## src/rtl/uart_pkg.sv

```systemverilog
// uart_pkg: default UART constants shared by the TX and RX tops, plus the RX FSM state type
package uart_pkg;
  localparam int DBITS_DEF    = 8;
  localparam int SB_TICK_DEF  = 16;
  localparam int BR_LIMIT_DEF = 651;
  localparam int BR_BITS_DEF  = 10;
  localparam int FIFO_EXP_DEF = 2;
  typedef enum logic [1:0] {IDLE, START, DATA, STOP} rx_state_t;
endpackage

```

## src/rtl/uart_rx_fifo.sv

```systemverilog
// uart_rx_fifo: show-ahead FIFO of 2**FIFO_EXP entries with registered empty/full flags
//   clk_100MHz, reset_n : clock, async active-low reset
//   wr, w_data          : push (dropped when full unless rd is also high)
//   rd                  : pop the head (ignored when empty)
//   r_data              : current head, valid while empty=0
//   empty, full         : occupancy flags
module uart_rx_fifo #(
  parameter int DBITS    = 8,
  parameter int FIFO_EXP = 2
) (
  input  logic             clk_100MHz,
  input  logic             reset_n,
  input  logic             wr,
  input  logic             rd,
  input  logic [DBITS-1:0] w_data,
  output logic [DBITS-1:0] r_data,
  output logic             empty,
  output logic             full
);
  logic [DBITS-1:0]    mem [2**FIFO_EXP];
  logic [FIFO_EXP-1:0] w_ptr, r_ptr, w_nxt, r_nxt;
  logic                wr_en, rd_en;
  // a full FIFO still accepts a write when the head leaves in the same cycle
  assign wr_en  = wr & (~full | rd);
  assign rd_en  = rd & ~empty;
  assign w_nxt  = w_ptr + FIFO_EXP'(1);
  assign r_nxt  = r_ptr + FIFO_EXP'(1);
  assign r_data = mem[r_ptr];
  always_ff @(posedge clk_100MHz or negedge reset_n)
    if (!reset_n) begin
      mem   <= '{default: '0};
      w_ptr <= '0;
      r_ptr <= '0;
      empty <= 1'b1;
      full  <= 1'b0;
    end else begin
      if (wr_en) begin
        mem[w_ptr] <= w_data;
        w_ptr      <= w_nxt;
      end
      if (rd_en) r_ptr <= r_nxt;
      if (wr_en & ~rd_en) begin
        empty <= 1'b0;
        full  <= w_nxt == r_ptr;
      end else if (rd_en & ~wr_en) begin
        full  <= 1'b0;
        empty <= r_nxt == w_ptr;
      end
    end
endmodule

```

## src/rtl/uart_rx_top.sv

```systemverilog
// uart_rx_top: 16x-oversampling 8N1 UART receiver feeding a show-ahead byte FIFO
//   clk_100MHz, reset_n : clock, async active-low reset
//   rx                  : asynchronous serial line, idle high
//   read_uart           : one-cycle pop strobe for the FIFO head
//   clear_err           : clears the sticky error flags
//   read_data           : FIFO head (valid while rx_empty=0)
//   rx_empty, rx_full   : FIFO occupancy
//   frame_err, overrun  : sticky bad-stop-bit and dropped-byte flags
module uart_rx_top import uart_pkg::*; #(
  parameter int DBITS    = DBITS_DEF,
  parameter int SB_TICK  = SB_TICK_DEF,
  parameter int BR_LIMIT = BR_LIMIT_DEF,
  parameter int BR_BITS  = BR_BITS_DEF,
  parameter int FIFO_EXP = FIFO_EXP_DEF
) (
  input  logic             clk_100MHz,
  input  logic             reset_n,
  input  logic             rx,
  input  logic             read_uart,
  input  logic             clear_err,
  output logic [DBITS-1:0] read_data,
  output logic             rx_empty,
  output logic             rx_full,
  output logic             frame_err,
  output logic             overrun
);
  localparam int NB = $clog2(DBITS);
  logic               rx_meta, rx_sync, tick, rx_done, wr, fe_set, ov_set;
  logic [BR_BITS-1:0] br_cnt;
  rx_state_t          state, state_nxt;
  logic [3:0]         s_reg, s_nxt;
  logic [NB-1:0]      n_reg, n_nxt;
  logic [DBITS-1:0]   b_reg, b_nxt;
  assign tick = br_cnt == BR_BITS'(BR_LIMIT - 1);
  // idle-high reset value keeps the FSM from seeing a false start edge after reset
  always_ff @(posedge clk_100MHz or negedge reset_n)
    if (!reset_n) begin
      rx_meta <= 1'b1;
      rx_sync <= 1'b1;
      br_cnt  <= '0;
    end else begin
      rx_meta <= rx;
      rx_sync <= rx_meta;
      br_cnt  <= tick ? '0 : br_cnt + BR_BITS'(1);
    end
  always_ff @(posedge clk_100MHz or negedge reset_n)
    if (!reset_n) begin
      state <= IDLE;
      s_reg <= '0;
      n_reg <= '0;
      b_reg <= '0;
    end else begin
      state <= state_nxt;
      s_reg <= s_nxt;
      n_reg <= n_nxt;
      b_reg <= b_nxt;
    end
  always_comb begin
    state_nxt = state;
    s_nxt     = s_reg;
    n_nxt     = n_reg;
    b_nxt     = b_reg;
    rx_done   = 1'b0;
    case (state)
      IDLE:
        if (!rx_sync) begin
          state_nxt = START;
          s_nxt     = '0;
        end
      START:
        if (tick) begin
          if (s_reg == 4'd7) begin
            // a line already back high at mid start bit was a glitch
            state_nxt = rx_sync ? IDLE : DATA;
            s_nxt     = '0;
            n_nxt     = '0;
          end else s_nxt = s_reg + 4'd1;
        end
      DATA:
        if (tick) begin
          if (s_reg == 4'd15) begin
            s_nxt = '0;
            b_nxt = {rx_sync, b_reg[DBITS-1:1]};
            if (n_reg == NB'(DBITS - 1)) state_nxt = STOP;
            else n_nxt = n_reg + NB'(1);
          end else s_nxt = s_reg + 4'd1;
        end
      STOP:
        if (tick) begin
          if (s_reg == 4'(SB_TICK - 1)) begin
            state_nxt = IDLE;
            rx_done   = 1'b1;
          end else s_nxt = s_reg + 4'd1;
        end
      default: state_nxt = IDLE;
    endcase
  end
  assign wr     = rx_done & rx_sync;
  assign fe_set = rx_done & ~rx_sync;
  assign ov_set = wr & rx_full & ~read_uart;
  // an error event in the same cycle as clear_err keeps the flag set
  always_ff @(posedge clk_100MHz or negedge reset_n)
    if (!reset_n) begin
      frame_err <= 1'b0;
      overrun   <= 1'b0;
    end else begin
      frame_err <= fe_set | (frame_err & ~clear_err);
      overrun   <= ov_set | (overrun & ~clear_err);
    end
  uart_rx_fifo #(.DBITS(DBITS), .FIFO_EXP(FIFO_EXP)) u_fifo (
    .clk_100MHz(clk_100MHz),
    .reset_n   (reset_n),
    .wr        (wr),
    .rd        (read_uart),
    .w_data    (b_reg),
    .r_data    (read_data),
    .empty     (rx_empty),
    .full      (rx_full)
  );
endmodule

```

## config.mk

```make
export PLATFORM = asap7
export DESIGN_NAME = uart_rx_top
export DESIGN_NICKNAME = d
export VERILOG_FILES = /design/src/rtl/uart_pkg.sv /design/src/rtl/uart_rx_fifo.sv /design/src/rtl/uart_rx_top.sv
export SDC_FILE = /design/constraint.sdc
export NUM_CORES = 1
export LEC_CHECK = 0
export BUFFER_PORTS_ARGS = -buffer_cell BUFx2_ASAP7_75t_R
export CAP_MARGIN = 25
export CORE_MARGIN = 1.2
export CORE_UTILIZATION = 50
export CORNER = BC
export CTS_BUF_LIST = BUFx4_ASAP7_75t_R BUFx8_ASAP7_75t_R
export DETAILED_ROUTE_END_ITERATION = 8
export MAX_ROUTING_LAYER = M5
export PLACE_DENSITY_LB_ADDON = 0.12
export RECOVER_POWER = 100
export SYNTH_ARGS = -nofsm -noshare
export SYNTH_HDL_FRONTEND = slang
export SYNTH_SLANG_ARGS = --single-unit
```

## constraint.sdc

```tcl
# times in ps, capacitances in fF
create_clock -name clk_100MHz -period 375 [get_ports clk_100MHz]
set_input_delay 37.5 -clock clk_100MHz [delete_from_list [all_inputs] [get_ports clk_100MHz]]
set_output_delay 37.5 -clock clk_100MHz [all_outputs]
set_load 2 [all_outputs]
```

## asap7_excerpts/config.mk

```make
# Some lines of asap7/config.mk
# The design's config.mk overrides what is set with ?=.
export DONT_USE_CELLS          = *x1p*_ASAP7* *xp*_ASAP7*
export DONT_USE_CELLS          += SDF* ICG*
export IO_PLACER_H             ?= M4
export IO_PLACER_V             ?= M5
export MIN_ROUTING_LAYER       ?= M2
export MIN_CLK_ROUTING_LAYER   ?= M4
export MAX_ROUTING_LAYER       ?= M7
```

## asap7_excerpts/tech.lef

```lef
# Some lines of asap7/lef/asap7_tech_1x_201209.lef
LAYER M2
  TYPE ROUTING ;
  DIRECTION HORIZONTAL ;
  WIDTH 0.018 ;
  PITCH 0.045 0.036 ;
END M2
LAYER M3
  TYPE ROUTING ;
  DIRECTION VERTICAL ;
  PITCH 0.036 ;
  WIDTH 0.018 ;
END M3
LAYER M4
  TYPE ROUTING ;
  DIRECTION HORIZONTAL ;
  PITCH 0.048 ;
  WIDTH 0.024 ;
END M4
LAYER M5
  TYPE ROUTING ;
  DIRECTION VERTICAL ;
  PITCH 0.048 ;
  WIDTH 0.024 ;
END M5
LAYER M6
  TYPE ROUTING ;
  DIRECTION HORIZONTAL ;
  PITCH 0.064 ;
  WIDTH 0.032 ;
END M6
LAYER M7
  TYPE ROUTING ;
  DIRECTION VERTICAL ;
  PITCH 0.064 ;
  WIDTH 0.032 ;
  TYPE ROUTING ;
  DIRECTION VERTICAL ;
END M7
# Some lines of asap7/lef/asap7sc7p5t_28_R_1x_220121a.lef
SITE asap7sc7p5t
  CLASS CORE ;
  SIZE 0.054 BY 0.270 ;
END asap7sc7p5t
```

## asap7_excerpts/setRC.tcl

```tcl
# Some lines of asap7/setRC.tcl
# kohm/um and fF/um, for estimates until the routed wires are extracted.
set_layer_rc -layer M2 -resistance 4.62311E-02 -capacitance 1.84542E-01
set_layer_rc -layer M3 -resistance 3.63251E-02 -capacitance 1.53955E-01
set_layer_rc -layer M4 -resistance 2.03083E-02 -capacitance 1.89434E-01
set_layer_rc -layer M5 -resistance 1.93005E-02 -capacitance 1.71593E-01
set_layer_rc -layer M6 -resistance 1.18619E-02 -capacitance 1.76146E-01
set_layer_rc -layer M7 -resistance 1.25311E-02 -capacitance 1.47030E-01
set_wire_rc -signal -resistance 3.23151E-02 -capacitance 1.73323E-01
set_wire_rc -clock -resistance 5.13971E-02 -capacitance 1.44549E-01
```

## asap7_excerpts/cells.lib

```liberty
/* Parts of the Liberty data used for synthesis and timing (excerpt, values as in the source). It
   holds, for a selection of cell families, the type with the most instances after synthesis of the
   first run. Some cells of the worst setup path after synthesis of the first run are included.
   Delay tables are given for some arcs of that path. Units and nominal conditions, the same in each
   file, are given once. Other cells, attributes and tables are omitted. */
/* asap7/lib/NLDM/asap7sc7p5t_AO_RVT_FF_nldm_211120.lib.gz */
library (asap7sc7p5t_AO_RVT_FF_nldm_211120) {
  delay_model : table_lookup;
  capacitive_load_unit (1,ff);
  leakage_power_unit : "1pW";
  time_unit : "1ps";
  voltage_unit : "1V";
  nom_temperature : 0;
  nom_voltage : 0.77;
  operating_conditions (PVT_0P77V_0C) {
    process : 1;
    temperature : 0;
    voltage : 0.77;
  }
  cell (AOI21x1_ASAP7_75t_R) {
    area : 0.11664;
    leakage_power () {
      value : 80.7926;
    }
    pin (Y) {
      direction : output;
      function : "(!A1 * !B) + (!A2 * !B)";
    }
    pin (A1) {
      direction : input;
      capacitance : 1.23979;
      rise_capacitance : 1.22328;
      fall_capacitance : 1.23979;
    }
    pin (A2) {
      direction : input;
      capacitance : 1.08977;
      rise_capacitance : 1.08884;
      fall_capacitance : 1.08977;
    }
    pin (B) {
      direction : input;
      capacitance : 1.24162;
      rise_capacitance : 1.24162;
      fall_capacitance : 1.23913;
    }
  }
}
/* asap7/lib/NLDM/asap7sc7p5t_INVBUF_RVT_FF_nldm_220122.lib.gz */
library (asap7sc7p5t_INVBUF_RVT_FF_nldm_211120) {
  lu_table_template (delay_template_7x7_x1) {
    variable_1 : input_net_transition;
    variable_2 : total_output_net_capacitance;
  }
  cell (BUFx2_ASAP7_75t_R) {
    area : 0.0729;
    pin (Y) {
      direction : output;
      function : "A";
      timing () {
        related_pin : "A";
        timing_sense : positive_unate;
        timing_type : combinational;
        cell_fall (delay_template_7x7_x1) {
          index_1 ("5, 10, 20, 40, 80, 160, 320");
          index_2 ("1.44, 2.88, 5.76, 11.52, 23.04, 46.08, 92.16");
          values ( \
            "13.3951, 15.6055, 19.421, 26.363, 39.8217, 66.6058, 120.096", \
            "15.033, 17.2451, 21.0313, 27.9712, 41.4448, 68.2199, 121.71", \
            "18.1586, 20.3794, 24.1683, 31.066, 44.5322, 71.325, 124.821", \
            "22.9131, 25.2633, 29.1814, 36.1697, 49.6531, 76.4239, 129.922", \
            "29.5341, 32.0679, 36.0939, 43.2757, 56.7233, 83.4518, 136.725", \
            "38.7051, 41.5085, 45.8997, 53.2235, 66.7106, 93.3994, 146.873", \
            "51.8613, 55.0698, 59.9474, 67.7138, 81.4166, 108.192, 161.789" \
          );
        }
      }
    }
    pin (A) {
      direction : input;
      capacitance : 0.577042;
      rise_capacitance : 0.577042;
      fall_capacitance : 0.576706;
    }
  }
  cell (INVx1_ASAP7_75t_R) {
    area : 0.04374;
    leakage_power () {
      value : 32.6162;
    }
    pin (Y) {
      direction : output;
      function : "!A";
    }
    pin (A) {
      direction : input;
      capacitance : 0.683716;
      rise_capacitance : 0.683678;
      fall_capacitance : 0.683716;
    }
  }
}
/* asap7/lib/NLDM/asap7sc7p5t_SIMPLE_RVT_FF_nldm_211120.lib.gz */
library (asap7sc7p5t_SIMPLE_RVT_FF_nldm_250407) {
  lu_table_template (delay_template_7x7) {
    variable_1 : input_net_transition;
    variable_2 : total_output_net_capacitance;
  }
  cell (AND2x2_ASAP7_75t_R) {
    area : 0.08748;
    cell_leakage_power : 91.3895;
    leakage_power () {
      value : 91.3895;
    }
    pin (Y) {
      direction : output;
      function : "(A * B)";
    }
    pin (A) {
      direction : input;
      capacitance : 0.565527;
      rise_capacitance : 0.565527;
      fall_capacitance : 0.554236;
    }
    pin (B) {
      direction : input;
      capacitance : 0.577011;
      rise_capacitance : 0.576139;
      fall_capacitance : 0.577011;
    }
  }
  cell (NAND2x1_ASAP7_75t_R) {
    area : 0.08748;
    pin (Y) {
      direction : output;
      function : "(!A) + (!B)";
      timing () {
        related_pin : "B";
        timing_sense : negative_unate;
        timing_type : combinational;
        cell_fall (delay_template_7x7) {
          index_1 ("5, 10, 20, 40, 80, 160, 320");
          index_2 ("0.72, 1.44, 2.88, 5.76, 11.52, 23.04, 46.08");
          values ( \
            "5.07962, 6.60964, 9.56679, 15.401, 26.994, 50.1675, 96.4414", \
            "6.2146, 8.04685, 11.0664, 16.9149, 28.5445, 51.6913, 98.0291", \
            "7.52647, 9.95867, 13.8238, 19.9753, 31.6101, 54.7895, 101.113", \
            "9.01385, 12.2779, 17.3905, 25.3686, 37.7962, 60.9974, 107.375", \
            "10.4924, 14.7092, 21.5665, 32.2384, 48.427, 73.4517, 119.847", \
            "11.2839, 16.9624, 26.0131, 40.2937, 61.8858, 94.5008, 144.766", \
            "10.0819, 17.6799, 29.8127, 48.5209, 77.6413, 121.129, 186.739" \
          );
        }
      }
    }
    pin (A) {
      direction : input;
      capacitance : 1.07898;
      rise_capacitance : 1.07898;
      fall_capacitance : 1.04531;
    }
    pin (B) {
      direction : input;
      capacitance : 1.08055;
      rise_capacitance : 1.07894;
      fall_capacitance : 1.08055;
    }
  }
  cell (OR5x1_ASAP7_75t_R) {
    area : 0.11664;
    pin (Y) {
      direction : output;
      function : "(A) + (B) + (C) + (D) + (E)";
      timing () {
        related_pin : "E";
        timing_sense : positive_unate;
        timing_type : combinational;
        cell_fall (delay_template_7x7) {
          index_1 ("5, 10, 20, 40, 80, 160, 320");
          index_2 ("0.72, 1.44, 2.88, 5.76, 11.52, 23.04, 46.08");
          values ( \
            "31.5083, 34.6834, 39.835, 48.3359, 63.0679, 90.3514, 143.77", \
            "32.3439, 35.5111, 40.6736, 49.1681, 63.9006, 91.1815, 144.6", \
            "33.7983, 36.968, 42.1233, 50.6051, 65.3382, 92.6386, 146.06", \
            "36.176, 39.3605, 44.5211, 53.0345, 67.7755, 95.0875, 148.482", \
            "39.1863, 42.4702, 47.7857, 56.4203, 71.3412, 98.781, 152.188", \
            "43.464, 46.8916, 52.3713, 61.2829, 76.4368, 104.05, 157.606", \
            "50.9656, 54.6716, 60.5459, 69.905, 85.5438, 113.487, 167.243" \
          );
        }
      }
    }
    pin (A) {
      direction : input;
      capacitance : 0.56734;
      rise_capacitance : 0.56734;
      fall_capacitance : 0.565436;
    }
    pin (B) {
      direction : input;
      capacitance : 0.522478;
      rise_capacitance : 0.511084;
      fall_capacitance : 0.522478;
    }
    pin (C) {
      direction : input;
      capacitance : 0.520474;
      rise_capacitance : 0.508527;
      fall_capacitance : 0.520474;
    }
    pin (D) {
      direction : input;
      capacitance : 0.52088;
      rise_capacitance : 0.508005;
      fall_capacitance : 0.52088;
    }
    pin (E) {
      direction : input;
      capacitance : 0.561649;
      rise_capacitance : 0.547954;
      fall_capacitance : 0.561649;
    }
  }
}
/* asap7/lib/NLDM/asap7sc7p5t_SEQ_RVT_FF_nldm_220123.lib */
library (asap7sc7p5t_SEQ_RVT_FF_nldm_220123) {
  cell (DFFASRHQNx1_ASAP7_75t_R) {
    area : 0.37908;
    leakage_power () {
      value : 190.671;
    }
    pin (QN) {
      direction : output;
      function : "IQN";
    }
    pin (CLK) {
      direction : input;
      capacitance : 0.503152;
      rise_capacitance : 0.503152;
      fall_capacitance : 0.502958;
    }
    pin (D) {
      direction : input;
      capacitance : 0.623429;
      rise_capacitance : 0.623429;
      fall_capacitance : 0.620511;
    }
    pin (RESETN) {
      direction : input;
      capacitance : 0.802909;
      rise_capacitance : 0.802909;
      fall_capacitance : 0.800303;
    }
    pin (SETN) {
      direction : input;
      capacitance : 1.16446;
      rise_capacitance : 1.16211;
      fall_capacitance : 1.16446;
    }
    ff (IQN,IQNN) {
      clear : "!SETN";
      clocked_on : "CLK";
      next_state : "!D";
      preset : "!RESETN";
    }
  }
}
```

# Cells and area after synthesis of the first run, for the excerpt's cell types
synth_cells_by_type:
  columns: ["cell_type", "count", "total_area_um2"]
  rows:
  - ["DFFASRHQNx1", 69, 26.157]
  - ["AND2x2", 49, 4.287]
  - ["AOI21x1", 42, 4.899]
  - ["INVx1", 34, 1.487]
  - ["BUFx2", 20, 1.458]
  - ["NAND2x1", 18, 1.575]
  - ["OR5x1", 3, 0.350]
  - ["other types (27)", 138, 15.440]
  - ["total", 373, 55.652]

# Slew, load and delay along the worst setup path after synthesis of the first run
# Ideal clock, no wire load.
synth_launch:
  path_type: "reg-to-reg"
  launch_clock_arrival_ps: 0.0
synth_arcs:
  columns: ["cell_type", "pins", "edges", "input_slew_ps", "output_load_fF", "arc_delay_ps", "t_out_ps"]
  rows:
  - ["DFFASRHQNx1", "CLK to QN", "rise to rise", 0.0, 4.41, 49.9, 49.9]
  - ["NAND2x1", "B to Y", "rise to fall", 36.2, 0.56, 8.0, 58.0]
  - ["OR5x1", "E to Y", "fall to fall", 11.0, 1.23, 34.7, 92.7]
  - ["BUFx2", "A to Y", "fall to fall", 14.4, 5.79, 22.4, 115.2]
  - ["OR5x1", "C to Y", "fall to fall", 17.4, 0.58, 31.4, 146.5]
  - ["BUFx2", "A to Y", "fall to fall", 10.7, 9.36, 25.6, 172.1]
  - ["NAND2x1", "B to Y", "fall to rise", 26.0, 0.64, 10.7, 182.8]
  - ["OA21x2", "B to Y", "rise to rise", 12.2, 0.62, 16.1, 198.9]
synth_path_end:
  arrival_ps: 198.9
  required_time_ps: 360.3
  path_slack_ps: 161.4

==> metrics.yaml, run 1 <==
outcome: "completed"
power_frac_seq: 0.385
root_buffer: "BUFx4"
clkPwrFrac: 0.291
p_int_mw: 0.3799
p_sw_mw: 0.2122
avgSynthCellArea_um2: 0.1492
worstSetupStartpointType: "flip-flop"
clockBufferDepth: 2
hold_class: "in2reg"
cts_buffers: 9
path_class: "reg2out"
max_freq_mhz: 3414
synth_seq_cells: 69
worst_setup_path_end_kind: "output port"
worst-r2r-cell-count: 5
finalPower_mw: 0.5921
setup_slack_ps: 82.10
dpl-instance-area_um2: 60.58
path_clk_slew_ps: 16
drc: 0
cp_max_fo: 23
first_global_vias: 3299
netlist_instances: 373
crit_buf_inv: 3
r2r-end: "u_fifo.mem[13]$_DFFE_PN0P_"
ys_seq_area_frac: 0.4700
routed_wirelength_um: 969
crit_cells: 5
fin_tns_setup_ps: 0
via_per_inst: 6.643
cpLargestDelayFamily: "buffers and inverters"
yosys-top-cells-area: "DFFASRHQNx1 47%, AOI21x1 8.8%, AND2x2 7.7%"
wl_m2_um: 375
p_leak_nw: 33.34
min_period_ps: 292.9
fp.dieH_um: 12.95
grt_max_degree: 53
drive_gt1_frac: 0.3070
hold_depth: 3
worstMarginPinSlew_ps: 185.2
yosysUniqueCellTypes: 34
drt_first_pass_iters: 3
dp_slack_ps: 134.3
cts_tree: "built"
hold_viol: 0
p_comb_frac: 0.325
synth_area_leader_cell: "DFFASRHQNx1"
final_antenna_net_count: 0
dr_wl_m3_um: 521
stdcell_area_um2: 62.08
cp_cell_sequence: "BUFx2, INVx1, OAI21x1, AO21x1, BUFx2"
largest_reg_flops: 32
pin_count: 17
dr.first_iter.drc_count: 48
grt_pass1_wl_mm: 1.621
slew_headroom: 0.4212
path_common_cell: "BUFx2"
maxCapViolCount: 0
clock_sinks: 69
start_util: 0.5178
clk_latency_ps: 47
min_from: "clear_err"
netlist_area_um2: 55.65
setup_viol: 0
switching_share: 0.3583
regToRegStartpoint: "state[1]$_DFFE_PN0P_"
slew_violations: 0
hold_end: "overrun$_DFF_PN0_"
dieArea_um2: 167.7
track_usage: 0.09771
syn2layout_area_growth_pct: 11.55
num_rows: 38
worst_ep_arrival_time_ps: 255
cp.required_ps: 338
place_hpwl_um: 694.6
rsz0062_at_grt: "false"
slowest_stage: "DFFASRHQNx1"
dieWidth_um: 12.95
coreArea_um2: 107.5
vias: 3534
place_congestion: 0.5763
nets: 457
htreeDepth: 3
max_stage_delay_ps: 59
n_antenna_cell: 0
m4_length_um: 52
finalCritPeriodShare: 0.7811
portBuffers: 16
ys_warn_count: 1
powerDensity_mw_per_mm2: 9538
ir_drop_v: 0.004249
drt-wirelength-per-cell_um: 1.821
clock_skew_ps: 3.220
synth_top_cell_area_share: 0.4700
regToRegSetupSlack_ps: 122
grt_remaining_overflow: 0
[layout by cell type, fill, tap and decap left out, types with 7 or more instances in the layout]
cell type,synthesis,routed
BUFx4,0,9
OAI21x1,17,17
AND2x2,49,49
NAND2x1,18,18
AO21x1,14,14
OR5x1,3,7
OR4x1,8,10
INVx1,34,34
AOI21x1,42,42
BUFx2,20,21
OR3x1,10,11
TIEHIx1,1,69
XNOR2x2,8,8
NOR2x1,8,8
DFFASRHQNx1,69,69
OR2x2,12,12
OA211x2,13,13
OA21x2,8,8
[layout make-up]
cell class | instances | area [µm²]
clock buffer | 10 | 1.094
clock inverter | 5 | 0.3208
fill | 598 | 45.40
inverter | 34 | 1.487
multi-input combinational | 248 | 26.26
sequential | 69 | 26.16
tap | 76 | 2.216
tie | 69 | 3.018
timing repair buffer | 21 | 1.531
[what timing repair did]
action                                 4_1_cts  5_1_grt
setup buffers                                0        0
hold buffers                                 3        0
resized for setup                            0        0
endpoints found under the hold margin        3        0
[stage by stage]
stage / cells / hold WS [ps] / utilization
after floorplan: 441 / 11.71 / -
after global placement: 514 / 31.77 / 0.5636
after detailed placement: 514 / 32.79 / 0.5636
after CTS: 532 / 8.619 / 0.5788
after global routing: 532 / 6.846 / 0.5776
final: 532 / 8.962 / 0.5776
[worst min-delay path, stage by stage]
cell	delay, ps
BUFx2	10
BUFx2	14
OAI21x1	7
[worst max-delay path by stage]
stage	start	to	slack, ps
2_1_floorplan	br_cnt[5]$_DFF_PN0_	b_reg[7]$_DFFE_PN0P_	161
3_3_place_gp	state[1]$_DFFE_PN0P_	u_fifo.mem[13]$_DFFE_PN0P_	135
3_5_place_dp	state[1]$_DFFE_PN0P_	u_fifo.mem[15]$_DFFE_PN0P_	134
4_1_cts	u_fifo.r_ptr[0]$_DFFE_PN0P_	read_data[7]	98
5_1_grt	u_fifo.r_ptr[0]$_DFFE_PN0P_	read_data[7]	68
6_report	u_fifo.r_ptr[0]$_DFFE_PN0P_	read_data[7]	82
[power by group through the flow]
stage | combinational, mW | clock, mW | sequential (mW)
2_1_floorplan | 0.163 | 0 | 0.221
3_3_place_gp | 0.193 | 0 | 0.233
3_5_place_dp | 0.194 | 0 | 0.234
4_1_cts | 0.195 | 0.175 | 0.228
5_1_grt | 0.202 | 0.183 | 0.229
6_report | 0.192 | 0.172 | 0.228
[cell families (layout without fill, tap and decap cells)]
kind of cell	Yosys count	count (layout)	share of synthesized area
buf+inv	55	70	0.05554
compound gates	102	102	0.2106
simple gates	135	135	0.2313
xor+xnor	11	11	0.03170
flops	69	69	0.4700
other cells	1	69	0.0007860
[metal layers]
metal,up-vias,share of wire,GRT usage
M1,1356,-,-
M2,2032,0.39,0.1629
M3,129,0.54,0.1618
M4,17,0.054,0.01859
M5,0,0.020,0.02135
M6,0,0,-
M7,-,0,-
[Yosys cell counts (all sizes together)]
cell and number:
AND2 49, AND3 4, AND4 3, AND5 3, AO21 14, AO22 2
AO31 2, AO32 1, AOI21 42, AOI22 2, BUF 21, DFFASRHQN 69
INV 34, NAND2 18, NAND3 1, NOR2 12, OA21 8, OA211 13
OAI21 17, OAI22 1, OR2 13, OR3 13, OR4 12, OR5 7
TIEHI 1, XNOR2 8, XOR2 3
(Power assumes the default switching activity.)
==> inputs of run 2 (changes only) <==
--- a/config.mk
+++ b/config.mk
@@ -5,6 +5,7 @@
 export SDC_FILE = /design/constraint.sdc
 export NUM_CORES = 1
 export LEC_CHECK = 0
+export ABC_AREA = 1
 export BUFFER_PORTS_ARGS = -buffer_cell BUFx2_ASAP7_75t_R
 export CAP_MARGIN = 25
 export CORE_MARGIN = 1.2
==> constraint.sdc (replaced) <==
# times in ps, capacitances in fF
create_clock -name clk_100MHz -period 295 [get_ports clk_100MHz]
set_input_delay 29.5 -clock clk_100MHz [delete_from_list [all_inputs] [get_ports clk_100MHz]]
set_output_delay 29.5 -clock clk_100MHz [all_outputs]
set_load 2 [all_outputs]
==> run 2 against run 1 <==
  * Sequential power grew 14%
  * Total power shrank 13%
  * Critical path depth grew 4
  * Critical path type is now reg2reg
  * Largest power group unchanged
==> metrics.yaml, run 2 <==
path_class: "reg2reg"
place_congestion: 0.5730
nets: 500
dp_slack_ps: 59.14
num_rows: 39
yosys-top-cells-area: "DFFASRHQNx1 44%, AO21x1 11%, NAND3x1 9.7%"
fp.dieH_um: 13.31
synth_seq_cells: 69
worst_ep_arrival_time_ps: 289
drive_gt1_frac: 0.1480
netlist_area_um2: 59.56
vias: 3592
synthSimpleGateAreaFrac: 0.2999
layout_common_cells: "74 x AO21x1, 69 x DFFASRHQNx1, 69 x TIEHIx1"
syn2layout_area_growth_pct: 11.38
drc: 0
ys_seq_area_frac: 0.4392
maxCapViolCount: 0
dieArea_um2: 177.3
drt_first_pass_iters: 4
ys_warn_count: 1
clockBufferDepth: 2
netlist_instances: 408
grt_remaining_overflow: 0
cts_setup_buffers: 0
finalCritPeriodShare: 0.8720
final_common_cell: "AO21x1"
hold_depth: 3
clock_sinks: 69
dpl-instance-area_um2: 64.76
fin_tns_setup_ps: 0
via_per_inst: 6.215
avgSynthCellArea_um2: 0.1460
n_antenna_cell: 0
portBuffers: 16
cts_tree: "built"
powerDensity_mw_per_mm2: 7801
yosysMostFrequentCell: "AO21x1"
worstSetupStartpointType: "flip-flop"
synth_area_leader_cell: "DFFASRHQNx1"
path_clk_slew_ps: 17
dr.first_iter.drc_count: 56
first_global_vias: 3349
track_usage: 0.08713
place_hpwl_um: 654.3
root_buffer: "BUFx4"
p_leak_nw: 36.03
ir_drop_v: 0.004341
hold_viol: 0
hold_class: "in2reg"
cp_max_fo: 24
drt-wirelength-per-cell_um: 1.588
setup_slack_ps: 37.75
pin_count: 17
synth-xor-area-share: 0.02962
start_util: 0.5211
regToRegSetupSlack_ps: 38
rsz0062_at_grt: "false"
final_core_util: 0.5804
setup_viol: 0
routed_wirelength_um: 918
synthAdderAreaFrac: 0
clk_latency_ps: 47
outcome: "completed"
worst_setup_path_end_kind: "flip-flop"
grt_max_degree: 33
worstMarginPinSlew_ps: 126.9
htreeDepth: 3
hold_buffers: 4
synth_top_cell_area_share: 0.4392
synth_comb_area_leader: "simple AND/OR/NAND/NOR gates"
coreArea_um2: 114.3
slew_violations: 0
async_flop_share: 1.000
fill_cells: 620
largest_reg_flops: 32
min_period_ps: 257.3
worst-r2r-cell-count: 9
cp.required_ps: 327
post_cts_resized: 0
synth_common_cells: "74 x AO21x1, 69 x DFFASRHQNx1, 63 x NAND2x1"
synth_compound_area_frac: 0.1652
stdcell_area_um2: 66.34
finalPower_mw: 0.5175
final_antenna_net_count: 0
dieWidth_um: 13.31
max_freq_mhz: 3887
grt_pass1_wl_mm: 1.574
cts_buffers: 9
clock_skew_ps: 3.250
ys.flop_type: "DFFASRHQNx1"
yosysUniqueCellTypes: 30
slew_headroom: 0.6033
run 2: cell count changes after synthesis, sizes merged, moves of 29 or more:
cell,delta
AND2,-45
AO21,+60
AOI21,-37
NAND2,+47
NAND3,+37
NOR2,+29
run 2: worst paths after layout:
kind,from,to
min,rx,rx_meta$_DFF_PN1_
min reg2reg,rx_meta$_DFF_PN1_,rx_sync$_DFF_PN1_
max reg2reg,br_cnt[0]$_DFF_PN0_,u_fifo.mem[5]$_DFFE_PN0P_
max in group asynchronous,reset_n,br_cnt[5]$_DFF_PN0_
min in group asynchronous,reset_n,u_fifo.mem[17]$_DFFE_PN0P_
max,br_cnt[0]$_DFF_PN0_,u_fifo.mem[5]$_DFFE_PN0P_
run 2: critical path, stage by stage (launching register included):
cell and delay (ps):
DFFASRHQNx1 56, NAND2x1 22, INVx1 15, NAND2x2 12
NOR2x1 23, NAND3x2 21, NOR2x1 16, BUFx3 36
AO21x1 26, NAND2x1 8
run 2: where the power goes:
group          switching [mW]  internal, mW
Combinational          0.0273       0.00579
Clock                   0.124         0.102
Sequential            0.00164         0.257
run 2: layer usage:
layer	wire (µm)	vias to the layer above	share of wire	global-route usage
M7	0	-	0	-
M6	0	0	0	-
M5	22	0	0.024	0.02441
M4	40	19	0.044	0.01287
M3	464	101	0.51	0.1340
M2	390	2043	0.42	0.1555
M1	-	1429	-	-
run 2: cell type report:
class | count | area [µm²] | area share
clock buffers | 11 | 1.196 | 0.01802
clock inverters | 5 | 0.3062 | 0.004615
inverters | 43 | 1.895 | 0.02857
multi-input cells | 275 | 29.35 | 0.4424
flip-flops and latches | 69 | 26.16 | 0.3943
well taps | 78 | 2.274 | 0.03429
tie cells | 69 | 3.018 | 0.04549
repair buffers | 28 | 2.143 | 0.03231
run 2: metrics by stage:
stage                     std cells  hold WS [ps]
after global placement          558         30.79
after CTS                       578         2.486
after global routing            578        0.9565
after floorplan                 476         3.708
final                           578         3.884
after detailed placement        558         30.81
run 2: cell families after synthesis:
| group | Yosys count |
|---|---|
| flops | 69 |
| buf+inv | 63 |
| other cells | 1 |
| xor+xnor | 11 |
| compound gates | 103 |
| simple gates | 161 |
==> inputs of run 3 (changes only) <==
--- a/config.mk
+++ b/config.mk
@@ -16,6 +16,7 @@
 export MAX_ROUTING_LAYER = M5
 export PLACE_DENSITY_LB_ADDON = 0.12
 export RECOVER_POWER = 100
+export REMOVE_ABC_BUFFERS = 1
 export SYNTH_ARGS = -nofsm -noshare
 export SYNTH_HDL_FRONTEND = slang
 export SYNTH_SLANG_ARGS = --single-unit
==> run 3 against run 2 <==
  * Register-to-register slack got worse by 6 ps
  * Sequential power barely moved
  * Hold slack gained 0.71 ps
  * Clock-buffer cell count up 3
  * Global-route usage grew 0.67 points
  * Cell area increased by 0.18%
  * First-iteration DRC count increased by 54%
  * Total power grew 5.5%
  * Combinational power up 1%
  * Die area stayed put
  * Sequential cell count unchanged
  * Utilization increased by 0.10 points
  * Largest power group unchanged
==> metrics.yaml, run 3 (synthesis gave the netlist of run 2 again) <==
final_core_util: 0.5815
cts_buffers: 9
drt-wirelength-per-cell_um: 1.727
regToRegStartpoint: "br_cnt[1]$_DFF_PN0_"
pin_count: 17
fill_cells: 619
dr.first_iter.drc_count: 86
cp.required_ps: 328
hold_class: "in2reg"
outcome: "completed"
vias: 3685
p_leak_nw: 36.18
largest_reg_flops: 32
dieWidth_um: 13.31
clockBufferDepth: 2
drc: 0
fin_tns_setup_ps: 0
dpl-instance-area_um2: 64.65
maxCapViolCount: 0
start_util: 0.5211
routed_wirelength_um: 993
cts_setup_buffers: 0
post_cts_resized: 0
nets: 498
slew_violations: 0
min_from: "rx"
rsz0062_at_grt: "false"
finalPower_mw: 0.5462
syn2layout_area_growth_pct: 11.58
num_rows: 39
path_class: "reg2reg"
grt_pass1_wl_mm: 1.683
worst_ep_arrival_time_ps: 297
powerDensity_mw_per_mm2: 8219
via_per_inst: 6.409
portBuffers: 16
stdcell_area_um2: 66.46
grt_max_degree: 46
clk_latency_ps: 47
htreeDepth: 3
path_clk_slew_ps: 16
hold_viol: 0
hold_depth: 3
hold_end: "rx_meta$_DFF_PN1_"
worst-r2r-cell-count: 10
final_antenna_net_count: 0
clock_sinks: 69
fp.dieH_um: 13.31
grt_remaining_overflow: 0
setup_viol: 0
worstSetupStartpointType: "flip-flop"
coreArea_um2: 114.3
place_hpwl_um: 669
first_global_vias: 3506
place_congestion: 0.5739
hold_buffers: 4
regToRegSetupSlack_ps: 31
track_usage: 0.09380
cts_tree: "built"
final_common_cell: "AO21x1"
dieArea_um2: 177.3
max_freq_mhz: 3794
worst_setup_path_end_kind: "flip-flop"
cp_max_fo: 45
n_antenna_cell: 0
worstMarginPinSlew_ps: 132.0
drt_first_pass_iters: 2
r2r-end: "u_fifo.mem[29]$_DFFE_PN0P_"
root_buffer: "BUFx4"
layout_common_cells: "74 x AO21x1, 69 x DFFASRHQNx1, 69 x TIEHIx1"
whs_ps: 4.598
drive_gt1_frac: 0.1449
slew_headroom: 0.5875
clock_skew_ps: 3.132
ir_drop_v: 0.003545
min_period_ps: 263.6
finalCritPeriodShare: 0.8936
## run 3: per-stage QoR
step,setup slack (ps),instances
floorplan,8.476,456
global placement,61.15,556
detailed placement,57.26,556
CTS,53.53,575
global route,24.70,575
finish,31.40,575
## run 3: critical path, cell delays in order, from the launching register on
cell and delay, ps:
DFFASRHQNx1 49, INVx1 14, NAND2x1 14, INVx1 15, NAND2x2 12, NOR2x1 24, NAND3x2 24, NOR2x2 11
BUFx6f 24, AO21x1 31, NAND2x1 8
## run 3: power breakdown
part	internal, mW	switching [mW]	leakage, nW	total (mW)
Clock	0.135	0.119	1.33	0.254
Sequential	0.257	0.00156	8.13	0.259
Combinational	0.00555	0.0280	26.7	0.0336
## run 3: cell type report
| cell class | instances | area (µm²) | share of cell area |
|---|---|---|---|
| tie cells | 69 | 3.018 | 0.04541 |
| well taps | 78 | 2.274 | 0.03423 |
| multi-input cells | 275 | 29.41 | 0.4425 |
| clock inverters | 1 | 0.05832 | 0.0008776 |
| clock buffers | 14 | 1.648 | 0.02479 |
| inverters | 43 | 1.895 | 0.02852 |
| flip-flops and latches | 69 | 26.16 | 0.3936 |
| repair buffers | 26 | 1.997 | 0.03006 |
## run 3: worst max-delay path by stage
stage | to | start | slack (ps)
finish | u_fifo.mem[29]$_DFFE_PN0P_ | br_cnt[1]$_DFF_PN0_ | 31
CTS | u_fifo.mem[4]$_DFFE_PN0P_ | br_cnt[0]$_DFF_PN0_ | 54
floorplan | u_fifo.mem[4]$_DFFE_PN0P_ | br_cnt[0]$_DFF_PN0_ | 8
detailed placement | u_fifo.mem[4]$_DFFE_PN0P_ | br_cnt[0]$_DFF_PN0_ | 57
global route | u_fifo.mem[4]$_DFFE_PN0P_ | br_cnt[0]$_DFF_PN0_ | 25
global placement | u_fifo.mem[18]$_DFFE_PN0P_ | br_cnt[0]$_DFF_PN0_ | 61
## run 3: routing by layer
metal  track usage  vias to the layer above  routed length (µm)
M6               -                        0                   0
M2          0.1893                     2100                 440
M3          0.1291                      140                 469
M1               -                     1424                   -
M4         0.01730                       21                  64
M7               -                        -                   0
M5         0.01916                        0                  19
